===== src/rtl/cpu_pkg.sv =====
// rtl/cpu_pkg.sv - shared types and defaults for the instruction fetch path
//
// Contents:
//   fetch_state_t    - fetch sequencer states
//   fetch_entry_t    - one fetched instruction together with its PC
//   DEF_RESET_VECTOR - default PC after reset
//   DEF_PC_STEP      - default sequential PC increment
package cpu_pkg;

   typedef enum logic [1:0] {
      IDLE  = 2'd0,
      FETCH = 2'd1,
      HOLD  = 2'd2,
      DROP  = 2'd3
   } fetch_state_t;

   typedef struct packed {
      logic [31:0] instr;
      logic [31:0] pc;
   } fetch_entry_t;

   localparam logic [31:0] DEF_RESET_VECTOR = 32'h0000_0000;
   localparam logic [31:0] DEF_PC_STEP      = 32'd4;

endpackage


===== src/rtl/fetch_ctrl_if.sv =====
// rtl/fetch_ctrl_if.sv - fetch controller bus: memory handshake, branch and decode sides
//
// Signals (direction seen from the master, i.e. the fetch controller):
//   BranchTaken, BranchAddr   in   redirect request and target
//   Stall                     in   decode cannot accept
//   MemAck, MemRData          in   memory response
//   MemReq, InstrAddr         out  memory request
//   InstrOut, InstrValid      out  instruction presented to decode
//   PCOut, PCAddrInc          out  PC of InstrOut and its link address
interface fetch_ctrl_if #(
   parameter int ADDR_W = 16
);

   logic              BranchTaken;
   logic [31:0]       BranchAddr;
   logic              Stall;
   logic              MemAck;
   logic [31:0]       MemRData;
   logic              MemReq;
   logic [ADDR_W-1:0] InstrAddr;
   logic [31:0]       InstrOut;
   logic              InstrValid;
   logic [31:0]       PCOut;
   logic [31:0]       PCAddrInc;

   modport master (
      input  BranchTaken, BranchAddr, Stall, MemAck, MemRData,
      output MemReq, InstrAddr, InstrOut, InstrValid, PCOut, PCAddrInc
   );

   modport slave (
      output BranchTaken, BranchAddr, Stall, MemAck, MemRData,
      input  MemReq, InstrAddr, InstrOut, InstrValid, PCOut, PCAddrInc
   );

endinterface


===== src/rtl/fetch_skid.sv =====
// rtl/fetch_skid.sv - one-entry skid buffer for a fetched instruction
//
// Ports:
//   i_clk, i_rst_n  clock, asynchronous active-low reset
//   i_load          capture i_entry and mark full
//   i_unload        mark empty after the entry has been taken
//   i_flush         discard the entry (wins over load/unload)
//   i_entry         instruction + PC to capture
//   o_entry         stored instruction + PC
//   o_full          entry holds valid data
module fetch_skid
   import cpu_pkg::*;
(
   input  logic         i_clk,
   input  logic         i_rst_n,
   input  logic         i_load,
   input  logic         i_unload,
   input  logic         i_flush,
   input  fetch_entry_t i_entry,
   output fetch_entry_t o_entry,
   output logic         o_full
);

   fetch_entry_t r_entry;
   logic         r_full;

   always_ff @(posedge i_clk or negedge i_rst_n) begin
      if (!i_rst_n) begin
         r_entry <= '0;
         r_full  <= 1'b0;
      end else if (i_flush) begin
         r_full <= 1'b0;
      end else if (i_load) begin
         r_entry <= i_entry;
         r_full  <= 1'b1;
      end else if (i_unload) begin
         r_full <= 1'b0;
      end
   end

   assign o_entry = r_entry;
   assign o_full  = r_full;

endmodule


===== src/rtl/fetch_ctrl.sv =====
// rtl/fetch_ctrl.sv - IF-stage fetch sequencer with PC, memory handshake and skid buffer
//
// Ports:
//   Clock   system clock, rising edge
//   nReset  asynchronous active-low reset
//   bus     fetch_ctrl_if.master: branch redirect, decode stall, memory
//           request/ack/data, and the instruction/PC presented to decode
module fetch_ctrl
   import cpu_pkg::*;
#(
   parameter logic [31:0] RESET_VECTOR = DEF_RESET_VECTOR,
   parameter logic [31:0] PC_STEP      = DEF_PC_STEP,
   parameter int          ADDR_W       = 16
)(
   input  logic          Clock,
   input  logic          nReset,
   fetch_ctrl_if.master  bus
);

   fetch_state_t      r_state;
   fetch_state_t      w_next_state;
   logic              r_boot;
   logic [31:0]       r_fetch_pc;
   logic [31:0]       w_next_pc;
   logic [ADDR_W-1:0] r_instr_addr;
   logic              r_mem_req;
   logic [31:0]       r_instr;
   logic [31:0]       w_next_instr;
   logic [31:0]       r_pc_out;
   logic [31:0]       w_next_pc_out;
   logic              r_valid;
   logic              w_next_valid;

   logic              w_ack;
   logic              w_consume;
   logic              w_slot_free;
   logic              w_skid_load;
   logic              w_skid_unload;
   logic              w_skid_flush;
   logic              w_skid_full;
   fetch_entry_t      w_skid_in;
   fetch_entry_t      w_skid_out;

   // An ack only counts against a request we actually raised.
   assign w_ack       = bus.MemAck && r_mem_req;
   assign w_consume   = r_valid && !bus.Stall;
   assign w_slot_free = !r_valid || w_consume;
   assign w_skid_in   = fetch_entry_t'{instr: bus.MemRData, pc: r_fetch_pc};

   fetch_skid u_skid (
      .i_clk    (Clock),
      .i_rst_n  (nReset),
      .i_load   (w_skid_load),
      .i_unload (w_skid_unload),
      .i_flush  (w_skid_flush),
      .i_entry  (w_skid_in),
      .o_entry  (w_skid_out),
      .o_full   (w_skid_full)
   );

   always_comb begin
      w_next_state  = r_state;
      w_next_pc     = r_fetch_pc;
      w_next_instr  = r_instr;
      w_next_pc_out = r_pc_out;
      w_next_valid  = r_valid && !w_consume;
      w_skid_load   = 1'b0;
      w_skid_unload = 1'b0;
      w_skid_flush  = 1'b0;

      case (r_state)
         // r_boot is clear on the first edge after reset release, so IDLE
         // spans that edge and hands over to FETCH on the next one.
         IDLE: begin
            if (r_boot) begin
               w_next_state = FETCH;
            end
         end

         FETCH: begin
            if (bus.BranchTaken) begin
               w_next_pc    = bus.BranchAddr;
               w_next_valid = 1'b0;
               w_skid_flush = 1'b1;
               // Without an ack the wrong-path request is still in flight
               // and must be drained before fetching from the target.
               w_next_state = w_ack ? FETCH : DROP;
            end else if (w_ack) begin
               w_next_pc = r_fetch_pc + PC_STEP;
               if (w_slot_free) begin
                  w_next_instr  = bus.MemRData;
                  w_next_pc_out = r_fetch_pc;
                  w_next_valid  = 1'b1;
               end else begin
                  w_skid_load  = 1'b1;
                  w_next_state = HOLD;
               end
            end
         end

         HOLD: begin
            if (bus.BranchTaken) begin
               w_next_pc    = bus.BranchAddr;
               w_next_valid = 1'b0;
               w_skid_flush = 1'b1;
               w_next_state = FETCH;
            end else if (w_consume && w_skid_full) begin
               w_next_instr  = w_skid_out.instr;
               w_next_pc_out = w_skid_out.pc;
               w_next_valid  = 1'b1;
               w_skid_unload = 1'b1;
               w_next_state  = FETCH;
            end
         end

         DROP: begin
            if (bus.BranchTaken) begin
               w_next_pc    = bus.BranchAddr;
               w_next_valid = 1'b0;
               w_skid_flush = 1'b1;
            end else if (w_ack) begin
               w_next_state = FETCH;
            end
         end

         default: begin
            w_next_state = IDLE;
         end
      endcase
   end

   always_ff @(posedge Clock or negedge nReset) begin
      if (!nReset) begin
         r_state      <= IDLE;
         r_boot       <= 1'b0;
         r_fetch_pc   <= RESET_VECTOR;
         r_instr_addr <= RESET_VECTOR[ADDR_W-1:0];
         r_mem_req    <= 1'b0;
         r_instr      <= 32'h0;
         r_pc_out     <= 32'h0;
         r_valid      <= 1'b0;
      end else begin
         r_boot     <= 1'b1;
         r_state    <= w_next_state;
         r_fetch_pc <= w_next_pc;
         r_mem_req  <= (w_next_state == FETCH) || (w_next_state == DROP);
         // In DROP the old request is still outstanding, so its address is
         // held while FetchPC already points at the branch target.
         if (w_next_state != DROP) begin
            r_instr_addr <= w_next_pc[ADDR_W-1:0];
         end
         r_instr  <= w_next_instr;
         r_pc_out <= w_next_pc_out;
         r_valid  <= w_next_valid;
      end
   end

   assign bus.MemReq     = r_mem_req;
   assign bus.InstrAddr  = r_instr_addr;
   assign bus.InstrOut   = r_instr;
   assign bus.InstrValid = r_valid;
   assign bus.PCOut      = r_pc_out;
   assign bus.PCAddrInc  = r_pc_out + PC_STEP;

endmodule


===== src/flat_wrapper.sv =====
// flat-port wrapper written by rule: the top's interface ports become plain ports
module fetch_ctrl_flat import cpu_pkg::*;
#(
   parameter logic [31:0] RESET_VECTOR = DEF_RESET_VECTOR,
   parameter logic [31:0] PC_STEP      = DEF_PC_STEP,
   parameter int          ADDR_W       = 16
)
  (Clock, nReset, bus_BranchTaken, bus_BranchAddr, bus_Stall, bus_MemAck, bus_MemRData, bus_MemReq, bus_InstrAddr, bus_InstrOut, bus_InstrValid, bus_PCOut, bus_PCAddrInc);
  fetch_ctrl_if #(.ADDR_W(ADDR_W)) bus_i ();
  input  logic Clock;
  input  logic nReset;
  input wire logic [$bits(bus_i.BranchTaken)-1:0] bus_BranchTaken;
  input wire logic [$bits(bus_i.BranchAddr)-1:0] bus_BranchAddr;
  input wire logic [$bits(bus_i.Stall)-1:0] bus_Stall;
  input wire logic [$bits(bus_i.MemAck)-1:0] bus_MemAck;
  input wire logic [$bits(bus_i.MemRData)-1:0] bus_MemRData;
  output wire logic [$bits(bus_i.MemReq)-1:0] bus_MemReq;
  output wire logic [$bits(bus_i.InstrAddr)-1:0] bus_InstrAddr;
  output wire logic [$bits(bus_i.InstrOut)-1:0] bus_InstrOut;
  output wire logic [$bits(bus_i.InstrValid)-1:0] bus_InstrValid;
  output wire logic [$bits(bus_i.PCOut)-1:0] bus_PCOut;
  output wire logic [$bits(bus_i.PCAddrInc)-1:0] bus_PCAddrInc;
  assign bus_i.BranchTaken = bus_BranchTaken;
  assign bus_i.BranchAddr = bus_BranchAddr;
  assign bus_i.Stall = bus_Stall;
  assign bus_i.MemAck = bus_MemAck;
  assign bus_i.MemRData = bus_MemRData;
  assign bus_MemReq = bus_i.MemReq;
  assign bus_InstrAddr = bus_i.InstrAddr;
  assign bus_InstrOut = bus_i.InstrOut;
  assign bus_InstrValid = bus_i.InstrValid;
  assign bus_PCOut = bus_i.PCOut;
  assign bus_PCAddrInc = bus_i.PCAddrInc;
  fetch_ctrl #(.RESET_VECTOR(RESET_VECTOR), .PC_STEP(PC_STEP), .ADDR_W(ADDR_W)) u_core (.Clock(Clock), .nReset(nReset), .bus(bus_i));
endmodule

===== config.mk =====
export PLATFORM = ihp-sg13g2
export DESIGN_NAME = fetch_ctrl_flat
export DESIGN_NICKNAME = d
export VERILOG_FILES = /design/src/rtl/cpu_pkg.sv /design/src/rtl/fetch_ctrl_if.sv /design/src/rtl/fetch_skid.sv /design/src/rtl/fetch_ctrl.sv /design/src/flat_wrapper.sv
export SDC_FILE = /design/constraint.sdc
export NUM_CORES = 1
export LEC_CHECK = 0
export ABC_AREA = 1
export BUFFER_PORTS_ARGS = -buffer_cell sg13g2_buf_2
export CORE_UTILIZATION = 45
export CTS_CLUSTER_DIAMETER = 120
export CTS_CLUSTER_SIZE = 6
export DETAILED_ROUTE_END_ITERATION = 10
export PLACE_DENSITY = 0.65
export SLEW_MARGIN = 40
export SYNTH_ARGS = -nofsm -noshare
export SYNTH_HDL_FRONTEND = slang
export SYNTH_SLANG_ARGS = --single-unit

===== constraint.sdc =====
create_clock -name Clock -period 4.6 [get_ports Clock]
set_clock_uncertainty 0.2 [all_clocks]
set_input_delay 0.23 -clock Clock [delete_from_list [all_inputs] [get_ports Clock]]
set_output_delay 0.23 -clock Clock [all_outputs]
set_load 0.005 [all_outputs]

==> results of run 1 <==
-- cell type report --
type	instances	area (um^2)
clock buffer	49	1504
clock inverter	11	59.88
fill	1891	14340
inverter	112	609.6
multi-input combinational	687	6091
sequential	181	8867
tie	1	7.258
timing repair buffer	351	3458
-- metrics by stage --
stage                     instance area (um^2)  instances  worst slack, ns    util  hold WS, ns
after floorplan                          16080       1047            2.221       -      0.06804
after global placement                   17990       1268            1.705  0.5148      0.07694
after detailed placement                 17990       1268            1.552  0.5148      0.08095
after CTS                                20600       1392            1.146  0.5895     0.001775
after global routing                     20600       1392           0.8087  0.5895      0.01283
final                                    20600       1392            1.184  0.5895      0.02276
-- placed cells by master, fill, tap and decap left out, drive strengths merged --
master	n
o21ai	151
nand2b	5
buf	336
a21o	1
nand3	26
and3	1
inv	123
nor3	14
mux2	16
a22oi	19
nand2	171
nor2	128
dlygate4sd3	64
nand3b	3
nand4	10
tiehi	1
nor4	3
xor2	1
nor2b	9
a221oi	1
a21oi	105
xnor2	21
and2	2
dfrbpq	181
-- power groups by stage --
stage | registers (mW) | clock network (mW) | logic, mW
6_report | 3.30 | 1.54 | 1.42
5_1_grt | 3.36 | 1.63 | 1.61
4_1_cts | 3.31 | 1.56 | 1.45
3_5_place_dp | 3.32 | 0 | 1.40
3_3_place_gp | 3.31 | 0 | 1.39
2_1_floorplan | 3.26 | 0 | 0.789
-- state kept, by name, summed over array words and instances, names as in the netlist --
register,count
u_core.bus.PCOut,32
u_core.u_skid.o_full,1
u_core.bus.InstrAddr,16
u_core.bus.InstrValid,1
u_core.r_fetch_pc,32
u_core.r_state,1
u_core.u_skid.o_entry,64
u_core.bus.InstrOut,32
u_core.bus.MemReq,1
u_core.r_boot,1
-- worst max-delay path: cells and delay by family (launching register included) --
kind / cells / cell delay, ns
simple gates: 12 / 2.30
flops: 1 / 0.23
buf+inv: 1 / 0.08
-- how the worst max path moves through the flow --
stage | startpoint | end | slack (ns) | depth (start not counted)
after floorplan | u_core.bus.PCOut[3]$_DFFE_PN0P_ | bus_PCAddrInc[30] | 2.22 | 14
after global placement | u_core.bus.PCOut[3]$_DFFE_PN0P_ | bus_PCAddrInc[30] | 1.70 | 13
after detailed placement | u_core.bus.PCOut[3]$_DFFE_PN0P_ | bus_PCAddrInc[30] | 1.55 | 13
after CTS | u_core.bus.PCOut[3]$_DFFE_PN0P_ | bus_PCAddrInc[30] | 1.15 | 13
after global routing | u_core.bus.PCOut[3]$_DFFE_PN0P_ | bus_PCAddrInc[30] | 0.81 | 13
final | u_core.bus.PCOut[3]$_DFFE_PN0P_ | bus_PCAddrInc[30] | 1.18 | 13
-- kinds of logic after synthesis --
kind of cell,share of synthesized area
AND/OR/NAND/NOR,0.1819
AO/OA/AOI/OAI,0.1590
flip-flops,0.5516
buffers and inverters,0.06908
XOR/XNOR,0.01987
multiplexers,0.01806
other,0.0004515
-- routing by layer --
metal / track usage / routed length, um
Metal2: 0.1968 / 16410
Metal3: 0.1536 / 16230
Metal4: 0.0003471 / 387
Metal5: 0 / 0
-- repair_timing --
item                                    CTS  global route
hold buffers                             64             0
endpoints found under the hold margin   111             0
endpoints found under the setup margin    0             0
gates resized for setup                   0             0
==> results_dict.tcl, run 1 <==
set metrics [dict create \
    synth_area_mm2 0.01608 \
    grt_pass1_wl_um 52310 \
    synth_cells 1047 \
    syn_to_final_growth_pct 28.13 \
    max_freq_mhz 292.7 \
    yosys.cell_types.count 27 \
    die_h_um 224.0 \
    synthTopCellsByArea "dfrbpq_1 55%, o21ai_1 8.5%, nand2_1 7.7%, a21oi_1 5.9%, nor2_1 5.6%" \
    ys_seq_elements 181 \
    ir_drop_mv 6.974 \
    r2r-end "u_core.bus.InstrAddr[12]$_DFFE_PN0P_" \
    reg2regPathDepth 12 \
    via_count 7867 \
    slew_viol_final 0 \
    grt_usage 0.08672 \
    firstDrtPassIters 5 \
    synth_top_area_share 0.5516 \
    worst_ep_required_time_ns 4.17 \
    synth_most_common_cell "dfrbpq_1" \
    grt_max_degree 17 \
    path_clk_slew_ns 0.03 \
    cellInternalPower_mw 4.736 \
    initial_core_util 0.4601 \
    start_kind "register" \
    drc 0 \
    crit_type "reg2out" \
    wl_per_cell_um 23.72 \
    p_leak_nw 1030 \
    clk_path_buf_depth 3 \
    status "finished with violations" \
    p_clk_frac 0.246 \
    min_period_over_period 0.7427 \
    post-dp-hpwl_um 25520 \
    ant_nets 0 \
    ys_seq_area_frac 0.5516 \
    relSlewSlack 0.8283 \
    seq_power_share 0.527 \
    yosysWarnings 1 \
    min_path_type "in2reg" \
    viasPerCell 5.652 \
    p_sw_frac 0.2440 \
    hold_depth 5 \
    ys.flop_type "dfrbpq_1" \
    dieArea_mm2 0.05018 \
    synth_common_cells "181 x dfrbpq_1, 170 x nand2_1, 151 x o21ai_1" \
    antenna_found_initial 0 \
    die_width_um 224.0 \
    worst-slew-pin-transition_ns 0.4304 \
    first_global_vias 8275 \
    finalSetupTns_ns 0 \
    arrival_ns 2.99 \
    synth_fp_nets 1116 \
    hp-start "bus_BranchAddr[15]" \
    n_antenna_cell 0 \
    p_comb_frac 0.227 \
    cts_buffers 49 \
    clkSinkCount 181 \
    hold_viol 0 \
    cts_setup_buffers 0 \
    crit_top_cell "nor3_2" \
    clock_latency_ns 0.37 \
    grt_setup_unrepaired "no" \
    worstSetupEndpointType "output pin" \
    drtIter0Drc 302 \
    total_power_mw 6.267 \
    slowest_stage "nand4_1" \
    root_buffer "buf_8" \
    nWellTaps 0 \
    htree_num_levels 5 \
    power_density_mw_per_mm2 304.2 \
    min_period_ns 3.416 \
    crit_chain "nand2_2, nor3_2, nand4_1, nor3_2, nand4_1, nor3_2, nand4_1, nor3_2, nand4_1, nor3_2, nand3_1, nand2_1, buf_2" \
    power.switching_mw 1.529 \
    placementRows 49 \
    yosys.area.top_type "dfrbpq_1" \
    min_to "u_core.r_fetch_pc[15]$_DFF_PN0_" \
    cts_tree "done" \
    drive_gt1_frac 0.1731 \
    reg2reg_setup_slack_ns 2.10 \
    portBuffers 182 \
    drv.max_cap_violation_count 0 \
    worstPathMaxFanout 5 \
    ios 183 \
    globalplace.congestion 0.5174 \
    core-area_mm2 0.03494 \
    fin_nets 1452 \
    syn_area_per_cell_um2 15.35 \
    grt-ovfl-total 0 \
    fanout_violations 1 \
    wl_um 33020 \
    finalSetupViolCount 0 \
    violations "max-fanout violations" \
    cp_slowest_stage_delay_ns 0.35 \
    timing.rr.start "u_core.bus.MemReq$_DFF_PN0_" \
]
(Power assumes the default switching activity.)
==> inputs of run 2 (changes only) <==
ABC_AREA = 0   (was 1)
PLACE_DENSITY = 0.67   (was 0.65)
clock period = 3 ns   (was 4.6 ns; I/O delays follow)
==> run 2 against run 1 <==
Effect of this change:
- the flow still finishes with violations (max-fanout violations)
- count of clock-buffer cells in the layout unchanged
- highest routed layer is now Metal5
- largest power group unchanged
- largest cell class unchanged
- non-clock buffer count down 6
- critical endpoint is now bus_PCAddrInc[31]
- critical path type unchanged
- combinational power up 15%
- die area up 3.7%
==> results_dict.tcl, run 2 <==
set metrics [dict create \
    max_freq_mhz 431.2 \
    worstPathMaxFanout 7 \
    multi_input_area_mm2 0.007056 \
    timing.rr.start "u_core.r_fetch_pc[9]$_DFF_PN0_" \
    min_period_over_period 0.7730 \
    power.switching_mw 1.855 \
    grt_use_metal3 0.1478 \
    drtIter0Drc 298 \
    globalRoutemetal2Util 0.1934 \
    first_global_vias 7577 \
    ir_drop_mv 8.320 \
    r2r-end "u_core.r_fetch_pc[21]$_DFFE_PN0P_" \
    synth_xor_area_frac 0.03373 \
    dp_slack_ns 0.8239 \
    synthMuxAreaShare 0.2239 \
    ios 183 \
    min_to "u_core.bus.InstrAddr[4]$_DFFE_PN0P_" \
    synth_area_mm2 0.01678 \
    p_sw_frac 0.2114 \
    post-dp-hpwl_um 25440 \
    clk_path_buf_depth 3 \
    reg2regPathDepth 7 \
    violations "max-fanout violations" \
    top_usage_layer "Metal2" \
    path_clk_slew_ns 0.03 \
    fin_nets 1194 \
    seq_power_share 0.546 \
    grt_pass1_wl_um 51310 \
    synth_common_cells "206 x mux2_1, 181 x dfrbpq_1, 42 x nand2_1" \
    cts-hold-fix-buffers 72 \
    slew_viol_final 0 \
    yosys.area.top_type "dfrbpq_1" \
    globalplace.congestion 0.5110 \
    start_kind "register" \
    crit_top_cell "nand4_1" \
    nFillCells 1831 \
    synth_top_area_share 0.5283 \
    syn_area_per_cell_um2 20.59 \
    finalSetupTns_ns 0 \
    initial_core_util 0.4613 \
    cp_slowest_stage_delay_ns 0.42 \
    core-area_mm2 0.03638 \
    syn_to_final_growth_pct 25.68 \
    viasPerCell 6.117 \
    status "finished with violations" \
    synth_most_common_cell "mux2_1" \
    worst_ep_required_time_ns 2.65 \
    relSlewSlack 0.8025 \
    root_buffer "buf_8" \
    grt-ovfl-total 0 \
    use_metal4 0.0004199 \
    worst-slew-pin-transition_ns 0.4952 \
    arrival_ns 1.97 \
    clkSinkCount 181 \
    hp-start "u_core.bus.InstrAddr[4]$_DFFE_PN0P_" \
    synthTopCellsByArea "dfrbpq_1 53%, mux2_1 22%, xnor2_1 2.2%, buf_2 2.1%, nand4_1 1.9%" \
    crit_type "reg2out" \
    cts_setup_buffers 0 \
    hold_depth 2 \
    hold_viol 0 \
    cts_buffers 49 \
    die_width_um 228.1 \
    drc 0 \
    min_path_type "reg2reg" \
    worstSetupEndpointType "output pin" \
    htree_num_levels 5 \
    slowest_stage "nor4_2" \
    yosys.cell_types.count 32 \
    wl_um 33420 \
    via_count 6937 \
    ys.flop_type "dfrbpq_1" \
    antenna_found_initial 0 \
    synth-compound-area-share 0.04343 \
    cellInternalPower_mw 6.918 \
    reg2reg_setup_slack_ns 0.74 \
    yosysWarnings 1 \
    grt_setup_unrepaired "no" \
    placementRows 50 \
    p_leak_nw 1129 \
    wl_per_cell_um 29.47 \
    fanout_violations 1 \
    drv.max_cap_violation_count 0 \
    firstDrtPassIters 4 \
    cts.repair.resized 0 \
    power_density_mw_per_mm2 416.0 \
    grt_max_degree 17 \
    yosys.area_share.simple 0.1194 \
    largest_reg_flops 64 \
    nWellTaps 0 \
    total_power_mw 8.774 \
    min_period_ns 2.319 \
    synth_fp_nets 884 \
    ys_seq_elements 181 \
    synth_cells 815 \
    p_comb_frac 0.186 \
    synth_comb_area_leader "multiplexers" \
    ys_seq_area_frac 0.5283 \
    portBuffers 182 \
    ant_nets 0 \
    finalSetupViolCount 0 \
    fin_ws_ns 0.6811 \
    regArea_mm2 0.008867 \
    dieArea_mm2 0.05204 \
    drive_gt1_frac 0.2152 \
    final_cell_mix "206 x mux2_1, 189 x buf_2, 181 x dfrbpq_1" \
    crit_chain "and4_1, nand4_1, nor4_2, nand4_1, xnor2_1, buf_2" \
    cts_tree "done" \
    die_h_um 228.1 \
    p_clk_frac 0.268 \
    n_antenna_cell 0 \
    grt_usage 0.08446 \
    final_common_cell "mux2_1" \
    clock_latency_ns 0.37 \
]
-- run 2: cell count changes after synthesis, sizes merged, moves of 19 or more --
cell / delta
a21oi: -88
buf: +20
inv: -97
mux2: +191
nand2: -129
nand4: +19
nor2: -96
o21ai: -121
-- run 2: kinds of logic (layout without fill, tap and decap cells) --
| kind of cell | count (synthesis) | count (layout) |
|---|---|---|
| flops | 181 | 181 |
| simple gates | 214 | 214 |
| mux | 207 | 207 |
| buf+inv | 101 | 420 |
| compound gates | 72 | 72 |
| other cells | 1 | 1 |
| xor+xnor | 39 | 39 |
-- run 2: how the worst max path moves through the flow --
stage                                         endpoint                       startpoint
finish                               bus_PCAddrInc[31]  u_core.bus.PCOut[3]$_DFFE_PN0P_
floorplan                            bus_PCAddrInc[24]  u_core.bus.PCOut[3]$_DFFE_PN0P_
global placement       u_core.bus.PCOut[3]$_DFFE_PN0P_      u_core.r_state[1]$_DFF_PN0_
CTS                                  bus_PCAddrInc[31]  u_core.bus.PCOut[3]$_DFFE_PN0P_
global route                         bus_PCAddrInc[31]  u_core.bus.PCOut[3]$_DFFE_PN0P_
detailed placement  u_core.bus.InstrOut[5]$_DFFE_PN0P_      u_core.bus.MemReq$_DFF_PN0_
-- run 2: final cells by class --
class / count / share of cell area
inverters: 15 / 0.003871
tie cells: 1 / 0.0003441
flip-flops and latches: 181 / 0.4204
clock buffers: 49 / 0.07131
clock inverters: 11 / 0.002839
multi-input cells: 532 / 0.3345
repair buffers: 345 / 0.1667
-- run 2: stage by stage --
stage / utilization / instances / hold WS [ns] / cell area (um^2)
2_1_floorplan: - / 815 / 0.04557 / 16780
4_1_cts: 0.5798 / 1134 / 0.09554 / 21090
3_3_place_gp: 0.5045 / 1002 / 0.08369 / 18350
5_1_grt: 0.5798 / 1134 / 0.09434 / 21090
3_5_place_dp: 0.5045 / 1002 / 0.07659 / 18350
6_report: 0.5798 / 1134 / 0.09050 / 21090
-- run 2: worst max-delay path, delay by kind of cell, from the launching register on --
family        cells  cell delay (ns)
flops             1             0.26
xor+xnor          1             0.12
buf+inv           1             0.09
simple gates      4             1.13
-- run 2: power by group through the flow --
stage	clock, mW	sequential, mW	combinational (mW)
after floorplan	0	4.62	0.968
after global placement	0	4.81	1.56
after detailed placement	0	4.82	1.58
after CTS	2.38	4.80	1.65
after global routing	2.48	4.88	1.78
final	2.35	4.79	1.63
-- run 2: metal layers --
layer   vias up  routed length (um)
Metal5        -                  25
Metal4        2                 665
Metal3      114               16060
Metal2     3187               16670
Metal1     3634                   -
==> inputs of run 3 (changes only) <==
PLACE_DENSITY = 0.65   (was 0.67)
clock period = 2.2 ns   (was 3 ns; I/O delays follow)
==> run 3 against run 2 <==
Effect of this change:
- the flow still finishes with violations (max-fanout violations)
- non-clock buffer count is 21 higher
- register-to-register slack got worse by 0.59 ns
- first-iteration DRC count grew 4.4%
- critical path type is now reg2reg
- largest power group unchanged
==> results_dict.tcl, run 3 (same netlist as run 2, synthesis figures left out) <==
set metrics [dict create \
    root_buffer "buf_8" \
    finalSetupTns_ns 0 \
    wl_metal3_um 16300 \
    cts_tree "done" \
    max_freq_mhz 488.1 \
    routed.top_layer "Metal5" \
    clk_path_buf_depth 3 \
    start_kind "register" \
    worstSetupEndpointType "register" \
    multi_input_area_mm2 0.007056 \
    r2r-end "u_core.r_fetch_pc[18]$_DFFE_PN0P_" \
    final_common_cell "mux2_1" \
    hold_depth 4 \
    worstPathMaxFanout 8 \
    regArea_mm2 0.008867 \
    ir_drop_mv 6.040 \
    nWellTaps 0 \
    total_power_mw 12.00 \
    power_density_mw_per_mm2 561.9 \
    grt-ovfl-total 0 \
    drc 0 \
    htree_num_levels 5 \
    drtIter0Drc 311 \
    grt_max_degree 17 \
    grt_setup_unrepaired "no" \
    placedCellCount 1012 \
    crit_type "reg2reg" \
    wl_per_cell_um 29.33 \
    firstDrtPassIters 4 \
    fin_nets 1215 \
    ios 183 \
    reg2regPathDepth 7 \
    final_cell_mix "206 x mux2_1, 196 x buf_2, 181 x dfrbpq_1" \
    wl_metal4_um 803 \
    clkSinkCount 181 \
    detailed_place.area_mm2 0.01852 \
    violations "max-fanout violations" \
    first_global_vias 7378 \
    wl_um 33870 \
    reg2reg_setup_slack_ns 0.15 \
    relSlewSlack 0.7975 \
    viasPerCell 6.041 \
    finalSetupViolCount 0 \
    core-area_mm2 0.03638 \
    worst-slew-pin-transition_ns 0.5076 \
    n_antenna_cell 0 \
    grt_usage 0.08535 \
    status "finished with violations" \
    antenna_found_initial 0 \
    syn_to_final_growth_pct 27.24 \
    post-dp-hpwl_um 25650 \
    min_period_over_period 0.9312 \
    min_path_type "in2reg" \
    min_period_ns 2.049 \
    worst_ep_required_time_ns 2.25 \
    fanout_violations 1 \
    clock_latency_ns 0.37 \
    initial_core_util 0.4613 \
    globalplace.congestion 0.5119 \
    portBuffers 182 \
    via_count 6977 \
    nFillCells 1794 \
    die_width_um 228.1 \
    cts_buffers 49 \
    grt_pass1_wl_um 51560 \
    p_leak_nw 1121 \
    ant_nets 0 \
    dieArea_mm2 0.05204 \
    largest_reg_flops 64 \
    path_clk_slew_ns 0.03 \
    design_area_mm2 0.02136 \
    slew_viol_final 0 \
    arrival_ns 2.10 \
    placementRows 50 \
    timing.rr.start "u_core.r_state[1]$_DFF_PN0_" \
    metal2_length_um 16770 \
    drv.max_cap_violation_count 0 \
    die_h_um 228.1 \
    hp-start "bus_BranchAddr[22]" \
    drive_gt1_frac 0.2225 \
    hold_viol 0 \
    min_to "u_core.r_fetch_pc[22]$_DFFE_PN0P_" \
    final_cell_count_no_fill 1155 \
]
[run 3: changes by cell type in the layout (fill, tap and decap cells not counted), sizes merged]
cell,change
buf,+21
[run 3: cell type report]
| type | instances | area share |
|---|---|---|
| repair buffers | 366 | 0.1770 |
| flip-flops and latches | 181 | 0.4152 |
| clock inverters | 11 | 0.002804 |
| inverters | 15 | 0.003823 |
| tie cells | 1 | 0.0003398 |
| clock buffers | 49 | 0.07043 |
| multi-input cells | 532 | 0.3304 |
[run 3: layer usage]
metal,track usage,up-vias
Metal5,0,-
Metal4,0.001176,4
Metal3,0.1488,106
Metal2,0.1954,3181
Metal1,-,3686
[run 3: critical path, stage by stage (launching register included)]
cell,delay (ns)
dfrbpq_1,0.18
buf_1,0.16
or2_1,0.22
and2_1,0.25
a22oi_1,0.11
dlygate4sd3_1,0.40
o21ai_1,0.04
dlygate4sd3_1,0.37
[run 3: where the power goes]
group / total (mW) / internal (mW) / switching [mW]
logic: 2.28 / 1.38 / 0.902
registers: 6.50 / 5.90 / 0.603
clock network: 3.21 / 2.17 / 1.04
total: 12.0 / 9.45 / 2.55
[run 3: worst max-delay path by stage]
stage                                          from                                end  slack [ns]  cells after the start
finish                  u_core.r_state[1]$_DFF_PN0_  u_core.r_fetch_pc[18]$_DFFE_PN0P_        0.15                      7
detailed placement  u_core.bus.PCOut[4]$_DFFE_PN0P_                  bus_PCAddrInc[31]        0.35                      6
global placement        u_core.bus.MemReq$_DFF_PN0_   u_core.bus.PCOut[28]$_DFFE_PN0P_        0.41                      9
floorplan           u_core.bus.PCOut[3]$_DFFE_PN0P_                  bus_PCAddrInc[24]        0.69                      6
CTS                 u_core.bus.PCOut[2]$_DFFE_PN0P_                  bus_PCAddrInc[24]       0.006                      6
global route        u_core.bus.PCOut[3]$_DFFE_PN0P_                  bus_PCAddrInc[31]        0.01                      7
[run 3: per-stage QoR]
stage          setup slack [ns]    util  hold slack, ns
6_report                 0.1513  0.5870         0.08043
5_1_grt                 0.01367  0.5870         0.06430
4_1_cts                0.005833  0.5849         0.06223
3_5_place_dp             0.3522  0.5090         0.08049
3_3_place_gp             0.4114  0.5090         0.07990
2_1_floorplan            0.6880       -        0.005567
[run 3: what timing repair did]
item,CTS,global route
hold buffers,72,0
cloned,0,0
pin swaps,1,3
setup buffers,1,10
gates resized for setup,0,0
endpoints found under the setup margin,5,5
endpoints found under the hold margin,116,0
